==> src/rtl/key_conditioner.sv <==
// key_conditioner: per-channel synchroniser, debouncer and press/release/long-press pulse generator.
module key_conditioner #(
  parameter int unsigned N_KEYS          = 3,
  parameter int unsigned DEBOUNCE_CYCLES = 20000,
  parameter int unsigned LONG_CYCLES     = 2000000,
  parameter int unsigned ACTIVE_LOW_KEYS = 1
) (
  input  logic              clk,
  input  logic              rst,
  input  logic [N_KEYS-1:0] key_in,
  output logic [N_KEYS-1:0] key_level,
  output logic [N_KEYS-1:0] press_p,
  output logic [N_KEYS-1:0] release_p,
  output logic [N_KEYS-1:0] long_p
);

  localparam int unsigned CNT_W  = $clog2(DEBOUNCE_CYCLES + 1);
  localparam int unsigned HOLD_W = $clog2(LONG_CYCLES + 1);

  localparam logic [N_KEYS-1:0] SYNC_RST  = (ACTIVE_LOW_KEYS != 0) ? '1 : '0;
  localparam logic [CNT_W-1:0]  DEB_LAST  = CNT_W'(DEBOUNCE_CYCLES - 1);
  localparam logic [HOLD_W-1:0] LONG_MAX  = HOLD_W'(LONG_CYCLES);
  localparam logic [HOLD_W-1:0] LONG_LAST = HOLD_W'(LONG_CYCLES - 1);

  typedef enum logic [1:0] {
    IDLE,
    PRESS_WAIT,
    HELD,
    RELEASE_WAIT
  } state_t;

  logic [N_KEYS-1:0] sync1;
  logic [N_KEYS-1:0] sync2;
  logic [N_KEYS-1:0] k_s;

  // Two-flop synchroniser; resets to the pad's released level so no false press appears.
  always_ff @(posedge clk or negedge rst) begin
    if (!rst) begin
      sync1 <= SYNC_RST;
      sync2 <= SYNC_RST;
    end else begin
      sync1 <= key_in;
      sync2 <= sync1;
    end
  end

  assign k_s = (ACTIVE_LOW_KEYS != 0) ? ~sync2 : sync2;

  for (genvar g = 0; g < N_KEYS; g++) begin : g_ch
    state_t            state_q, state_d;
    logic [CNT_W-1:0]  cnt_q, cnt_d;
    logic [HOLD_W-1:0] hold_q, hold_d;
    logic              level_q, level_d;
    logic              press_q, press_d;
    logic              release_q, release_d;
    logic              long_q, long_d;

    // Channel state and registered outputs.
    always_ff @(posedge clk or negedge rst) begin
      if (!rst) begin
        state_q   <= IDLE;
        cnt_q     <= '0;
        hold_q    <= '0;
        level_q   <= 1'b0;
        press_q   <= 1'b0;
        release_q <= 1'b0;
        long_q    <= 1'b0;
      end else begin
        state_q   <= state_d;
        cnt_q     <= cnt_d;
        hold_q    <= hold_d;
        level_q   <= level_d;
        press_q   <= press_d;
        release_q <= release_d;
        long_q    <= long_d;
      end
    end

    // Debounce FSM; hold time keeps running through release glitches so long-press timing is stable.
    always_comb begin
      state_d   = state_q;
      cnt_d     = cnt_q;
      hold_d    = hold_q;
      level_d   = level_q;
      press_d   = 1'b0;
      release_d = 1'b0;
      long_d    = 1'b0;

      if ((state_q == HELD || state_q == RELEASE_WAIT) && hold_q != LONG_MAX) begin
        hold_d = hold_q + HOLD_W'(1);
        long_d = (hold_q == LONG_LAST);
      end

      case (state_q)
        IDLE: begin
          if (k_s[g]) begin
            state_d = PRESS_WAIT;
            cnt_d   = CNT_W'(1);
          end
        end
        PRESS_WAIT: begin
          if (!k_s[g]) begin
            state_d = IDLE;
            cnt_d   = '0;
          end else if (cnt_q == DEB_LAST) begin
            state_d = HELD;
            cnt_d   = '0;
            hold_d  = '0;
            level_d = 1'b1;
            press_d = 1'b1;
          end else begin
            cnt_d = cnt_q + CNT_W'(1);
          end
        end
        HELD: begin
          if (!k_s[g]) begin
            state_d = RELEASE_WAIT;
            cnt_d   = CNT_W'(1);
          end
        end
        RELEASE_WAIT: begin
          if (k_s[g]) begin
            state_d = HELD;
            cnt_d   = '0;
          end else if (cnt_q == DEB_LAST) begin
            state_d   = IDLE;
            cnt_d     = '0;
            hold_d    = '0;
            level_d   = 1'b0;
            release_d = 1'b1;
            long_d    = 1'b0;
          end else begin
            cnt_d = cnt_q + CNT_W'(1);
          end
        end
      endcase
    end

    assign key_level[g] = level_q;
    assign press_p[g]   = press_q;
    assign release_p[g] = release_q;
    assign long_p[g]    = long_q;
  end

endmodule

==> config.mk <==
export PLATFORM = ihp-sg13g2
export DESIGN_NAME = key_conditioner
export DESIGN_NICKNAME = d
export VERILOG_FILES = /design/src/rtl/key_conditioner.sv
export SDC_FILE = /design/constraint.sdc
export NUM_CORES = 1
export LEC_CHECK = 0
export ABC_AREA = 1
export BUFFER_PORTS_ARGS = -buffer_cell sg13g2_buf_2
export CAP_MARGIN = 0
export CORE_MARGIN = 20
export CORE_UTILIZATION = 55
export CTS_BUF_LIST = sg13g2_buf_2
export CTS_CLUSTER_SIZE = 4
export DETAILED_ROUTE_END_ITERATION = 7
export GPL_TIMING_DRIVEN = 1
export PLACE_DENSITY = 0.76
export SLEW_MARGIN = 10
export SYNTH_ARGS = -nofsm -noshare
export SYNTH_HDL_FRONTEND = slang
export SYNTH_SLANG_ARGS = --single-unit
==> constraint.sdc <==
create_clock -name clk -period 1.9 [get_ports clk]
set_clock_uncertainty 0.2 [all_clocks]
set_input_delay 0.19 -clock clk [delete_from_list [all_inputs] [get_ports clk]]
set_output_delay 0.19 -clock clk [all_outputs]
set_load 0.05 [all_outputs]
=== Yosys cells after proc, flatten, opt, wreduce, memory -nomap -nowiden ===
Index checks and enable logic that the tools add are counted.

* Add/sub/neg operators: 6
* Equal/unequal tests: 42
* Mux-type cells: 96
* Bitwise logic cells: 1
* Reduce and logical (&&, ||, !) cells: 21

{| class="wikitable"
|+ Operator list
! kind !! number
|-
| two-way mux 21 bit || 12
|-
| two-way mux 15 bit || 15
|-
| case mux 15 bit (4 select lines) || 3
|-
| case mux 21 bit (2 select lines) || 3
|-
| adder 21 x 1 -> 21 bit, second input constant || 3
|-
| == test 21 bit, second input constant || 3
|-
| != test 21 bit, second input constant || 3
|-
| adder 15 x 1 -> 15 bit, second input constant || 3
|-
| == test 15 bit, second input constant || 3
|-
| two-way mux 1 bit || 39
|-
| two-way mux 2 bit || 18
|-
| != test 2 bit, second input constant || 15
|-
| case mux 2 bit (4 select lines) || 3
|-
| AND reduction 5 bit || 3
|-
| == test 2 bit, second input constant || 6
|-
| AND reduction 4 bit || 3
|-
| != test 3 x 2 -> 1 bit, second input constant || 3
|-
| != test 3 bit, second input constant || 3
|-
| == test 2 x 1 -> 1 bit, second input constant || 3
|-
| logical NOT 2 bit || 3
|-
| != test 2 x 1 -> 1 bit, second input constant || 3
|-
| case mux 1 bit (2 select lines) || 3
|-
| AND reduction 2 bit || 3
|-
| nonzero test 2 bit || 3
|-
| other kinds (3) || 7
|}

* Register bits: 132
* Input port bits: 5
* Output and inout bits: 12
* Word-level logic and storage cells: 189

=== Longest topological paths before layout ===
Gate-level depths: netlist of run 1.

* Depth after elaboration: 7
* Gate-level depth with buffers: 24
* Gate-level depth less buffers: 23

=== Least setup slack after synthesis of run 1 ===
Ideal clock, no wire load.

* Kind: register -> register
* From: reg g_ch[1].state_q[1]
* To: reg g_ch[1].hold_q[20]
* Library setup time: 0.123 ns
* Data arrival time: 1.702 ns
* Required time: 1.577 ns
* Path slack: -0.125 ns
* Stages on the path, launching flop included: 25
* Buffers on the path: 1
* Period minus slack after synthesis: 2.025 ns
* Cell sequence: dfrbpq_1 > buf_8 > nand2_2 > inv_4 > nand2_2 > nor2_2 > nand2_2 > nor2_2 > nand2_2 > nor2_2 > nand2_2 > nor2b_2 > nand2_2 > nor2_2 > nand2_2 > nor2b_2 > nand2_2 > nor2b_2 > nand2_2 > nor2b_2 > nand2_2 > nor2b_2 > nand2_2 > o21ai_1 > a21oi_1

* Longest elaborated chain between the ends: 7
* Elaborated cells between the ends (all ways): 10
* Those cells by class: eq/ne: 3; mux: 5; reduce/logical: 2

{| class="wikitable"
|+ RTL lines
! element !! RTL line !! source
|-
| start: declaration || 50 || <nowiki>state_t state_q, state_d;</nowiki>
|-
| start signal: assignment || 69 || <nowiki>state_q <= state_d;</nowiki>
|-
| == test 2 bit, on equally long branches || 89, 94 ||
|-
| logical OR 1 bit || 89 || <nowiki>if ((state_q == HELD || state_q == RELEASE_WAIT) && hold_q != LONG_MAX) begin</nowiki>
|-
| logical AND 1 bit || 89 ||
|-
| two-way mux 21 bit || 89 ||
|-
| two-way mux 21 bit || 105, 125 ||
|-
| two-way mux 21 bit, on equally long branches || 122, 102 ||
|-
| case mux 21 bit (2 select lines) * || 94 || <nowiki>case (state_q)</nowiki>
|-
| via g_ch[1].hold_d[20] || 52 || <nowiki>logic [HOLD_W-1:0] hold_q, hold_d;</nowiki>
|-
| end signal: assignment || 71 || <nowiki>hold_q <= hold_d;</nowiki>
|-
| end: declaration || 52 ||
|}

Mark *: on every way through the listed nets, which the timed path passes. The rest lies on a longest branch.
A chain may end at the register's enable or synchronous reset.

=== Final worst setup path of run 1 ===
* From: reg g_ch[1].hold_q[0]
* To: reg g_ch[1].hold_q[20]

* Longest elaborated chain between the ends: 6
* Elaborated cells between the ends (all ways): 8
* Those cells by class: add/sub: 1; eq/ne: 1; mux: 5; reduce/logical: 1

{| class="wikitable"
|+ RTL lines
! element !! RTL line
|-
| branches (longest 2 deep; another with adder 21 x 1 -> 21 bit) || -
|-
| two-way mux 21 bit * || 89
|-
| two-way mux 21 bit || 105, 125
|-
| two-way mux 21 bit, on equally long branches || 122, 102
|-
| case mux 21 bit (2 select lines) * || 94
|-
| via g_ch[1].hold_d[20] || 52
|}

Mark *: on every way through the listed nets, which the timed path passes.

==> out/results.ini, run 1 <==
[outcome]
outcome = finished with violations
violations = fanout limit, setup timing

[critical_path]
critPathRequiredTime_ns = 1.98
slowest_stage = dfrbpq_2
crit_top_cell = nand2_2
path_buf_inv = 2
critical_path.top_delay_family = simple AND/OR/NAND/NOR gates
cp-end-kind = flip-flop
cp_data_arrival_time_ns = 2.19
cp-start-kind = flip-flop
cp_max_fo = 3
crit_type = reg2reg
path_cells = nand2_2 -> inv_4 -> nand2_2 -> nor2_2 -> nand2_2 -> nor2_2 -> nand2_2 -> nor2_2 -> nand2_2 -> nor2b_2 -> nand2_2 -> nor2_2 -> nand2_2 -> nor2b_2 -> nand2_2 -> nor2b_2 -> nand2_2 -> nor2b_2 -> nand2_2 -> nor2b_2 -> nand2_2 -> buf_1 -> a21oi_1
cpPeakStageDelay_ns = 0.20

[layout]
area_growth_pct = 21.8
antenna_cells = 0
multiInputGateArea_um2 = 4300
layout_common_cells = buf_1 (207), dfrbpq_1 (117), inv_1 (113)
final_common_cell = buf_1
fin_util_pct = 69.6
layout-drive-gt1-share_pct = 23.4
n_fill_cell = 909
register_area_um2 = 6490
layout.nets = 1023

[clocking]
cts_root_buf = buf_2
cts_tree = built
clk_latency_ns = 0.43
clock_sinks = 132
cts_inserted_buffers = 49
htree_num_levels = 5
clock_path_buffers = 3
cts.clk_slew.worst_paths_ns = 0.06

[floorplanning]
floorplan.initialDensity_pct = 57.1
fp-row-count = 37
die_area_um2 = 34200
die_x_um = 185
core_um2 = 20200
tap_cells = 0
pin_count = 17
die_h_um = 185

[sta]
min_period_over_period_pct = 111
drv_fanout = 1
slew_headroom_pct = 86.3
tightest_slew_ns = 0.343
hold_viol = 0
fin_crit_ns = 2.11
fmax_ghz = 0.475
worst_slack_ns = -0.206
fin_tns_setup_ns = -1.76
setup-violations-final = 19
rsz0062_at_grt = true
drv_slew = 0

[route]
vias = 5829
wirelength_um = 20500
metal2_length_um = 11800
wl_per_cell_um = 20.0
dr.pass1.iters = 5
metal3_length_um = 7690
drt_iter0_markers = 355
route.detailed.drc = 0
wl_metal4_um = 954
ant_nets = 0
viasPerCell = 5.70

[logic_synthesis]
ys.flop_type = dfrbpq_1
syn_inst = 744
synth_largest_area_cell = dfrbpq_1
yosysUniqueCellTypes = 31
ys_seq_area_share_pct = 56.0
synth.cell_area_um2 = 11500
synth_warnings = 1
synth_area_leaders = dfrbpq_1 (56%), nor2_1 (6.7%), inv_1 (6.2%)
syn_nets = 749
synth_seq_cells = 132
syn-mean-instance-area_um2 = 15.5
synth_top_cell_area_share_pct = 56.0

[power_and_ir_drop]
ir_drop_v = 0.00454
p_sw_w = 0.000799
p_leak_nw = 465
power.density_nw_per_um2 = 366
intPower_w = 0.00434
p_clk_share_pct = 24.0
p_sw_share_pct = 15.5
power_frac_seq_pct = 73.5
combPwrFrac_pct = 2.6

[min_path]
hp-class = reg2reg

[global_routing]
antenna_found_initial = 0
grt_pass1_vias = 5705
grt_use_total_pct = 7.92
overflow = 0
grt_pass1_wl_um = 32600
grt_start_max_net_pins = 17

[run]
max-cap-violations = 0

[place]
preCtsSetupSlack_ns = -0.106
dpl.hpwl_um = 13000
routabilityCongestion = 0.472
io_buffers = 16

==> cells by family (layout without fill, tap and decap cells) <==
family | Yosys count | count (layout) | share of synthesized area (%)
AOI/OAI and AO/OA | 87 | 87 | 6.99
xor gates and xnor gates | 7 | 7 | 0.880
buffers and inverters | 164 | 442 | 8.68
DFF | 132 | 132 | 56.0
and+or+nand+nor | 354 | 354 | 27.4
==> worst register-to-register path, stage by stage (launching register included) <==
cell      delay (ns)
dfrbpq_2        0.20
nand2_2         0.07
inv_4           0.03
nand2_2         0.05
nor2_2          0.07
nand2_2         0.06
nor2_2          0.08
nand2_2         0.07
nor2_2          0.07
nand2_2         0.06
nor2b_2         0.06
nand2_2         0.07
nor2_2          0.10
nand2_2         0.07
nor2b_2         0.07
nand2_2         0.06
nor2b_2         0.07
nand2_2         0.06
nor2b_2         0.07
nand2_2         0.07
nor2b_2         0.08
nand2_2         0.07
buf_1           0.08
a21oi_1         0.09
==> stage by stage <==
| step | total power, W | hold slack, ns | instance area, um^2 | std cells |
|---|---|---|---|---|
| final | 0.00514 | 0.00195 | 14100 | 1022 |
| after global routing | 0.00529 | 0.0114 | 14100 | 1022 |
| after CTS | 0.00512 | 0.00192 | 13700 | 1006 |
| after detailed placement | 0.00395 | -0.0147 | 12400 | 855 |
| after global placement | 0.00394 | -0.0126 | 12400 | 855 |
| after floorplan | 0.00388 | -0.0164 | 11600 | 744 |
==> power by group through the flow <==
stage,logic (W),registers [W],clock network [W]
final,0.000133,0.00378,0.00123
after global routing,0.000148,0.00377,0.00137
after CTS,0.000121,0.00378,0.00122
after detailed placement,0.000114,0.00383,0
after global placement,0.000110,0.00383,0
after floorplan,0.0000457,0.00383,0
==> flip-flops by register name (all words and copies together) (netlist names) <==
signal,count
g_ch.hold_q,63
g_ch.press_q,3
g_ch.state_q,6
sync2,3
g_ch.level_q,3
g_ch.release_q,3
g_ch.cnt_q,45
sync1,3
g_ch.long_q,3
==> routing by layer <==
metal / up-vias / GRT usage, % / share of wire [%]
Metal5: - / 0 / 0.044
Metal4: 4 / 0.0399 / 4.7
Metal3: 204 / 11.1 / 38
Metal2: 2598 / 21.8 / 58
Metal1: 3023 / - / -
==> repair_timing <==
action / in CTS / in global routing
endpoints found under the setup margin: 12 / 39
hold endpoints to repair: 10 / 3
setup buffers: 93 / 59
resized for setup: 21 / 71
pin swaps: 8 / 48
hold buffers: 4 / 3
==> synthesized netlist by cell type (2+ instances only) <==
cell type    n
nand2b_1     5
nor3_2       6
nor2_2      21
nand2_1     56
nor2b_2     11
a21o_1       3
nor4_1      10
nand4_1     18
nor2b_1      5
or4_1        2
nand3_1     14
inv_2        2
a21oi_1     33
o21ai_1     49
nor3_1      70
inv_4        5
xnor2_1      7
buf_1       21
dfrbpq_1   132
nand2_2     23
nor2_1     107
inv_1      132
and3_1       3
buf_4        2
==> final timing paths <==
check,startpoint,end,slack (ns),depth (start not counted)
max in group asynchronous,rst,g_ch[2].hold_q[8],0.74,5
min in group asynchronous,rst,g_ch[2].hold_q[18],0.33,3
hold reg to reg,sync1[2],sync2[2],0.002,0
setup reg to reg,g_ch[1].hold_q[0],g_ch[1].hold_q[20],-0.21,23
hold / removal,sync1[2],sync2[2],0.002,0
setup / recovery,g_ch[1].hold_q[0],g_ch[1].hold_q[20],-0.21,23
==> layout make-up <==
type	instances	share of cell area, %
Inverter	139	5.92
Clock inverter	4	0.155
Multi-Input combinational cell	448	30.6
Sequential cell	132	46.2
Clock buffer	51	3.29
Timing Repair Buffer	248	13.9
Note: power is estimated with default switching activity, not from simulation.
==> run 2: changes to the inputs <==
CORE_UTILIZATION = 40   (was 55)
PLACE_DENSITY = 0.57   (was 0.76)
==> out/results.ini, run 2 (same netlist as run 1, synthesis figures left out) <==
[layout]
n_fill_cell = 1702
largest_register = g_ch.hold_q
area_growth_pct = 19.4
largest_register_ffs = 63
fin_util_pct = 48.9
layout_common_cells = buf_1 (176), inv_1 (113), dfrbpq_1 (113)
top_regs = g_ch.hold_q x63, g_ch.cnt_q x45, g_ch.state_q x6
multiInputGateArea_um2 = 4260
layout.nets = 989
final_common_cell = buf_1
layout-drive-gt1-share_pct = 23.7
antenna_cells = 0
fin_cells = 989
register_area_um2 = 6500

[global_routing]
grt_pass1_wl_um = 31700
grt_start_max_net_pins = 17
overflow = 0
grt_use_total_pct = 5.91
antenna_found_initial = 0
grt_pass1_vias = 5662

[critical_path]
cpPeakStageDelay_ns = 0.20
crit_top_cell = nand2_2
cp_max_fo = 2
cp-end-kind = flip-flop
cp-start-kind = flip-flop
critical_path.top_delay_family = simple AND/OR/NAND/NOR gates
slowest_stage = dfrbpq_2
path_cells = nand2_2 -> inv_4 -> nand2_2 -> nor2_2 -> nand2_2 -> nor2_2 -> nand2_2 -> nor2_2 -> nand2_2 -> nor2b_2 -> nand2_2 -> nor2_2 -> nand2_2 -> nor2b_2 -> nand2_2 -> nor2b_2 -> nand2_2 -> nor2b_2 -> nand2_2 -> nor2b_2 -> buf_1 -> o21ai_1 -> nor2b_1
worstSetupStartpoint = g_ch[1].hold_q[0]
crit_type = reg2reg
critPathRequiredTime_ns = 2.02
r2r-start = g_ch[1].hold_q[0]
path_buf_inv = 2
cp_data_arrival_time_ns = 2.16

[route]
vias = 5451
metal3_length_um = 8140
viasPerCell = 5.51
ant_nets = 0
route.detailed.drc = 0
top_layer = Metal4
drt_iter0_markers = 199
wl_per_cell_um = 19.4
metal2_length_um = 10600
dr.pass1.iters = 4
wirelength_um = 19100
wl_metal4_um = 383

[place]
preCtsSetupSlack_ns = -0.0621
dpl.hpwl_um = 12700
io_buffers = 16
routabilityCongestion = 0.480
dp.cells = 859

[sta]
hold_viol = 1
rsz0062_at_grt = true
drv_slew = 0
tightest_slew_ns = 0.350
holdWs_ns = -0.00160
fmax_ghz = 0.489
setup-violations-final = 10
min_period_over_period_pct = 108
fin_crit_ns = 2.05
slew_headroom_pct = 86.0
drv_fanout = 1
worst_slack_ns = -0.146

[clocking]
cts_root_buf = buf_2
clock_path_buffers = 3
cts_inserted_buffers = 49
clock_sinks = 132
cts.clk_slew.worst_paths_ns = 0.05
htree_num_levels = 5
clk_latency_ns = 0.43
cts_tree = built

[power_and_ir_drop]
p_leak_nw = 947
power.density_nw_per_um2 = 373
ir_drop_v = 0.00481

[min_path]
min_from = sync1[1]
hp-class = reg2reg

[floorplanning]
core_um2 = 28200
die_area_um2 = 44100
die_h_um = 210
fp-row-count = 44
floorplan.initialDensity_pct = 41.0
pin_count = 17
die_x_um = 210
tap_cells = 0

[run]
max-cap-violations = 0

[outcome]
violations = hold timing, fanout limit, setup timing
outcome = finished with violations

==> run 2: changes by cell type in the layout (fill, tap and decap cells not counted), sizes merged <==
cell	delta
buf	-34
dlygate4sd3	+1
==> run 2: routing by layer <==
layer | vias to the layer above | GRT usage (%)
Metal3 | 70 | 9.49
Metal1 | 2955 | -
Metal5 | - | 0
Metal2 | 2426 | 14.5
Metal4 | 0 | 0.190
==> run 2: power by group <==
part           total, W  internal (W)  switching (W)
Combinational  0.000133     0.0000439      0.0000886
Sequential      0.00378       0.00377      0.0000103
Clock           0.00124      0.000542       0.000692
==> run 2: metrics by stage <==
stage	instance area [um^2]	power, W	setup TNS [ns]
floorplan	11600	0.00388	-0.311
global placement	12400	0.00394	-0.0392
detailed placement	12400	0.00395	-0.285
CTS	13600	0.00517	-0.197
global route	13800	0.00534	-3.07
finish	13800	0.00515	-0.675
==> run 2: cell type report <==
cell class | count | share of cell area (%)
clock buffers | 52 | 3.42
repair buffers | 214 | 12.3
flip-flops and latches | 132 | 47.2
inverters | 139 | 6.02
clock inverters | 4 | 0.158
multi-input cells | 448 | 30.9
==> run 2: path summary, 6_finish.rpt <==
check                      slack [ns]  cells past startpoint                 end
max                             -0.15                     23  g_ch[1].hold_q[19]
min                            -0.002                      0            sync2[1]
max reg2reg                     -0.15                     23  g_ch[1].hold_q[19]
min reg2reg                    -0.002                      0            sync2[1]
max in group asynchronous        0.76                      4     g_ch[2].press_q
min in group asynchronous        0.17                      2   g_ch[1].hold_q[7]
==> run 2: what timing repair did <==
| item | in CTS | in global routing |
|---|---|---|
| endpoints found under the setup margin | 13 | 40 |
| hold buffers | 8 | 0 |
| endpoints found under the hold margin | 12 | 0 |
| setup buffers | 73 | 27 |
| pin swaps | 5 | 29 |
| gates resized for setup | 10 | 70 |
==> run 3: changes to the inputs <==
PLACE_DENSITY = 0.55   (was 0.57)
clock period = 2.5 ns   (was 1.9 ns; I/O delays follow)
==> out/results.ini, run 3 (same netlist as run 1, synthesis figures left out) <==
[outcome]
outcome = finished with violations
violations = fanout limit

[global_routing]
grt_use_total_pct = 5.32
overflow = 0
antenna_found_initial = 0
grt_pass1_vias = 5023
grt_start_max_net_pins = 17
grt_pass1_wl_um = 28700

[sta]
drv_slew = 0
fin_crit_ns = 2.27
worst_slack_ns = 0.232
slew_headroom_pct = 87.4
drv_fanout = 1
fmax_ghz = 0.441
fin_tns_setup_ns = 0
hold_viol = 0
tightest_slew_ns = 0.315
min_period_over_period_pct = 90.7
setup-violations-final = 0
rsz0062_at_grt = false

[floorplanning]
die_h_um = 210
floorplan.initialDensity_pct = 41.0
core_um2 = 28200
fp-row-count = 44
pin_count = 17
die_x_um = 210
tap_cells = 0
die_area_um2 = 44100

[critical_path]
critical_path.top_delay_family = simple AND/OR/NAND/NOR gates
cp_max_fo = 4
cp-start-kind = flip-flop
slowest_stage = dfrbpq_1
cpPeakStageDelay_ns = 0.22
path_buf_inv = 7
crit_type = reg2reg
r2r_slack_ns = 0.23
path_cells = nand2_1 -> nor2_2 -> inv_1 -> nor2_1 -> inv_1 -> nor2_2 -> inv_1 -> nor3_1 -> inv_1 -> nor2_2 -> inv_1 -> nor2_2 -> nand3_1 -> nor2_1 -> inv_1 -> nor2_1 -> inv_1 -> nor2_2 -> xnor2_1 -> nand2_1 -> o21ai_1
rr_worst_depth = 21
rr_endpoint = g_ch[1].cnt_q[14]
r2r-start = g_ch[1].cnt_q[0]
cp_data_arrival_time_ns = 2.37
crit_top_cell = inv_1
cp-end-kind = flip-flop
critPathRequiredTime_ns = 2.60

[clocking]
clk_latency_ns = 0.44
clock_path_buffers = 3
cts_inserted_buffers = 49
cts.clk_slew.worst_paths_ns = 0.05
htree_num_levels = 5
clock_sinks = 132
cts_tree = built
cts_root_buf = buf_2

[power_and_ir_drop]
p_sw_share_pct = 15.0
intPower_w = 0.00328
p_clk_share_pct = 23.3
power.density_nw_per_um2 = 311
power_frac_seq_pct = 74.5
ir_drop_v = 0.00272
p_sw_w = 0.000576
p_leak_nw = 1030
combPwrFrac_pct = 2.2

[route]
wirelength_um = 16800
route.detailed.drc = 0
vias = 4877
ant_nets = 0
wl_per_cell_um = 20.1
dr.pass1.iters = 4
drt_iter0_markers = 165
viasPerCell = 5.82

[layout]
fin_util_pct = 44.0
area_growth_pct = 7.29
antenna_cells = 0
top_regs = g_ch.hold_q x63, g_ch.cnt_q x45, g_ch.state_q x6
layout.nets = 841
final_common_cell = inv_1
largest_register = g_ch.hold_q
largest_register_ffs = 63
layout_common_cells = inv_1 (136), dfrbpq_1 (130), nor2_1 (107)
fin_cells = 838
layout-drive-gt1-share_pct = 16.8

[run]
max-cap-violations = 0

[place]
io_buffers = 16
dp.cells = 769
dpl.hpwl_um = 12300
routabilityCongestion = 0.494
preCtsSetupSlack_ns = 0.254

[min_path]
hp-class = in2reg
whs_endpoint = sync1[2]
min_from = key_in[2]
whs_path_depth = 3

## run 3: cell count changes in the layout (fill, tap and decap cells not counted), sizes merged
cell         change
buf            -150
dlygate4sd3      -1
## run 3: repair_timing
item                                    4_1_cts  5_1_grt
resized for setup                             0        5
setup buffers                                 0        9
hold endpoints to repair                     11        0
hold buffers                                  7        0
endpoints found under the setup margin        0        6
## run 3: power groups by stage
| stage | clock network, W | logic (W) | registers [W] |
|---|---|---|---|
| 2_1_floorplan | 0 | 0.0000348 | 0.00291 |
| 3_3_place_gp | 0 | 0.0000789 | 0.00291 |
| 3_5_place_dp | 0 | 0.0000818 | 0.00291 |
| 4_1_cts | 0.000926 | 0.0000887 | 0.00287 |
| 5_1_grt | 0.00104 | 0.0000984 | 0.00286 |
| 6_report | 0.000896 | 0.0000861 | 0.00287 |
## run 3: metrics by stage
step / hold slack, ns / total power (W) / cell area, um^2
after detailed placement: -0.0158 / 0.00299 / 11700
final: 0.0848 / 0.00385 / 12400
after CTS: 0.0579 / 0.00388 / 12300
after floorplan: -0.0164 / 0.00295 / 11500
after global routing: 0.0126 / 0.00400 / 12400
after global placement: -0.0134 / 0.00299 / 11700
## run 3: worst max-delay path by stage
stage	end	start	slack (ns)	depth (start not counted)
2_1_floorplan	g_ch[1].hold_q[20]	g_ch[1].state_q[1]	0.48	24
3_3_place_gp	g_ch[1].hold_q[20]	g_ch[1].state_q[1]	0.30	23
3_5_place_dp	g_ch[1].cnt_q[14]	g_ch[1].cnt_q[0]	0.25	21
4_1_cts	g_ch[0].hold_q[19]	g_ch[0].state_q[1]	0.21	22
5_1_grt	g_ch[2].cnt_q[14]	g_ch[2].cnt_q[0]	0.01	19
6_report	g_ch[1].cnt_q[14]	g_ch[1].cnt_q[0]	0.23	21
## run 3: area by class of cell
type	count	area, um^2
timing repair buffer	66	575
clock buffer	49	445
sequential	132	6470
clock inverter	4	21.8
inverter	139	787
fill	1710	15800
multi-input combinational	448	4090
## run 3: worst register-to-register path, delay by kind of cell, from the launching register on
kind | cells | stage delay (ns)
simple gates | 12 | 1.15
buf+inv | 7 | 0.42
flops | 1 | 0.22
compound gates | 1 | 0.05
xor+xnor | 1 | 0.10
## run 3: layer usage
metal,track usage [%],vias up,wire length (um)
Metal5,0,-,0
Metal4,0,0,165
Metal3,8.81,49,7680
Metal2,12.9,2188,8980
Metal1,-,2640,-
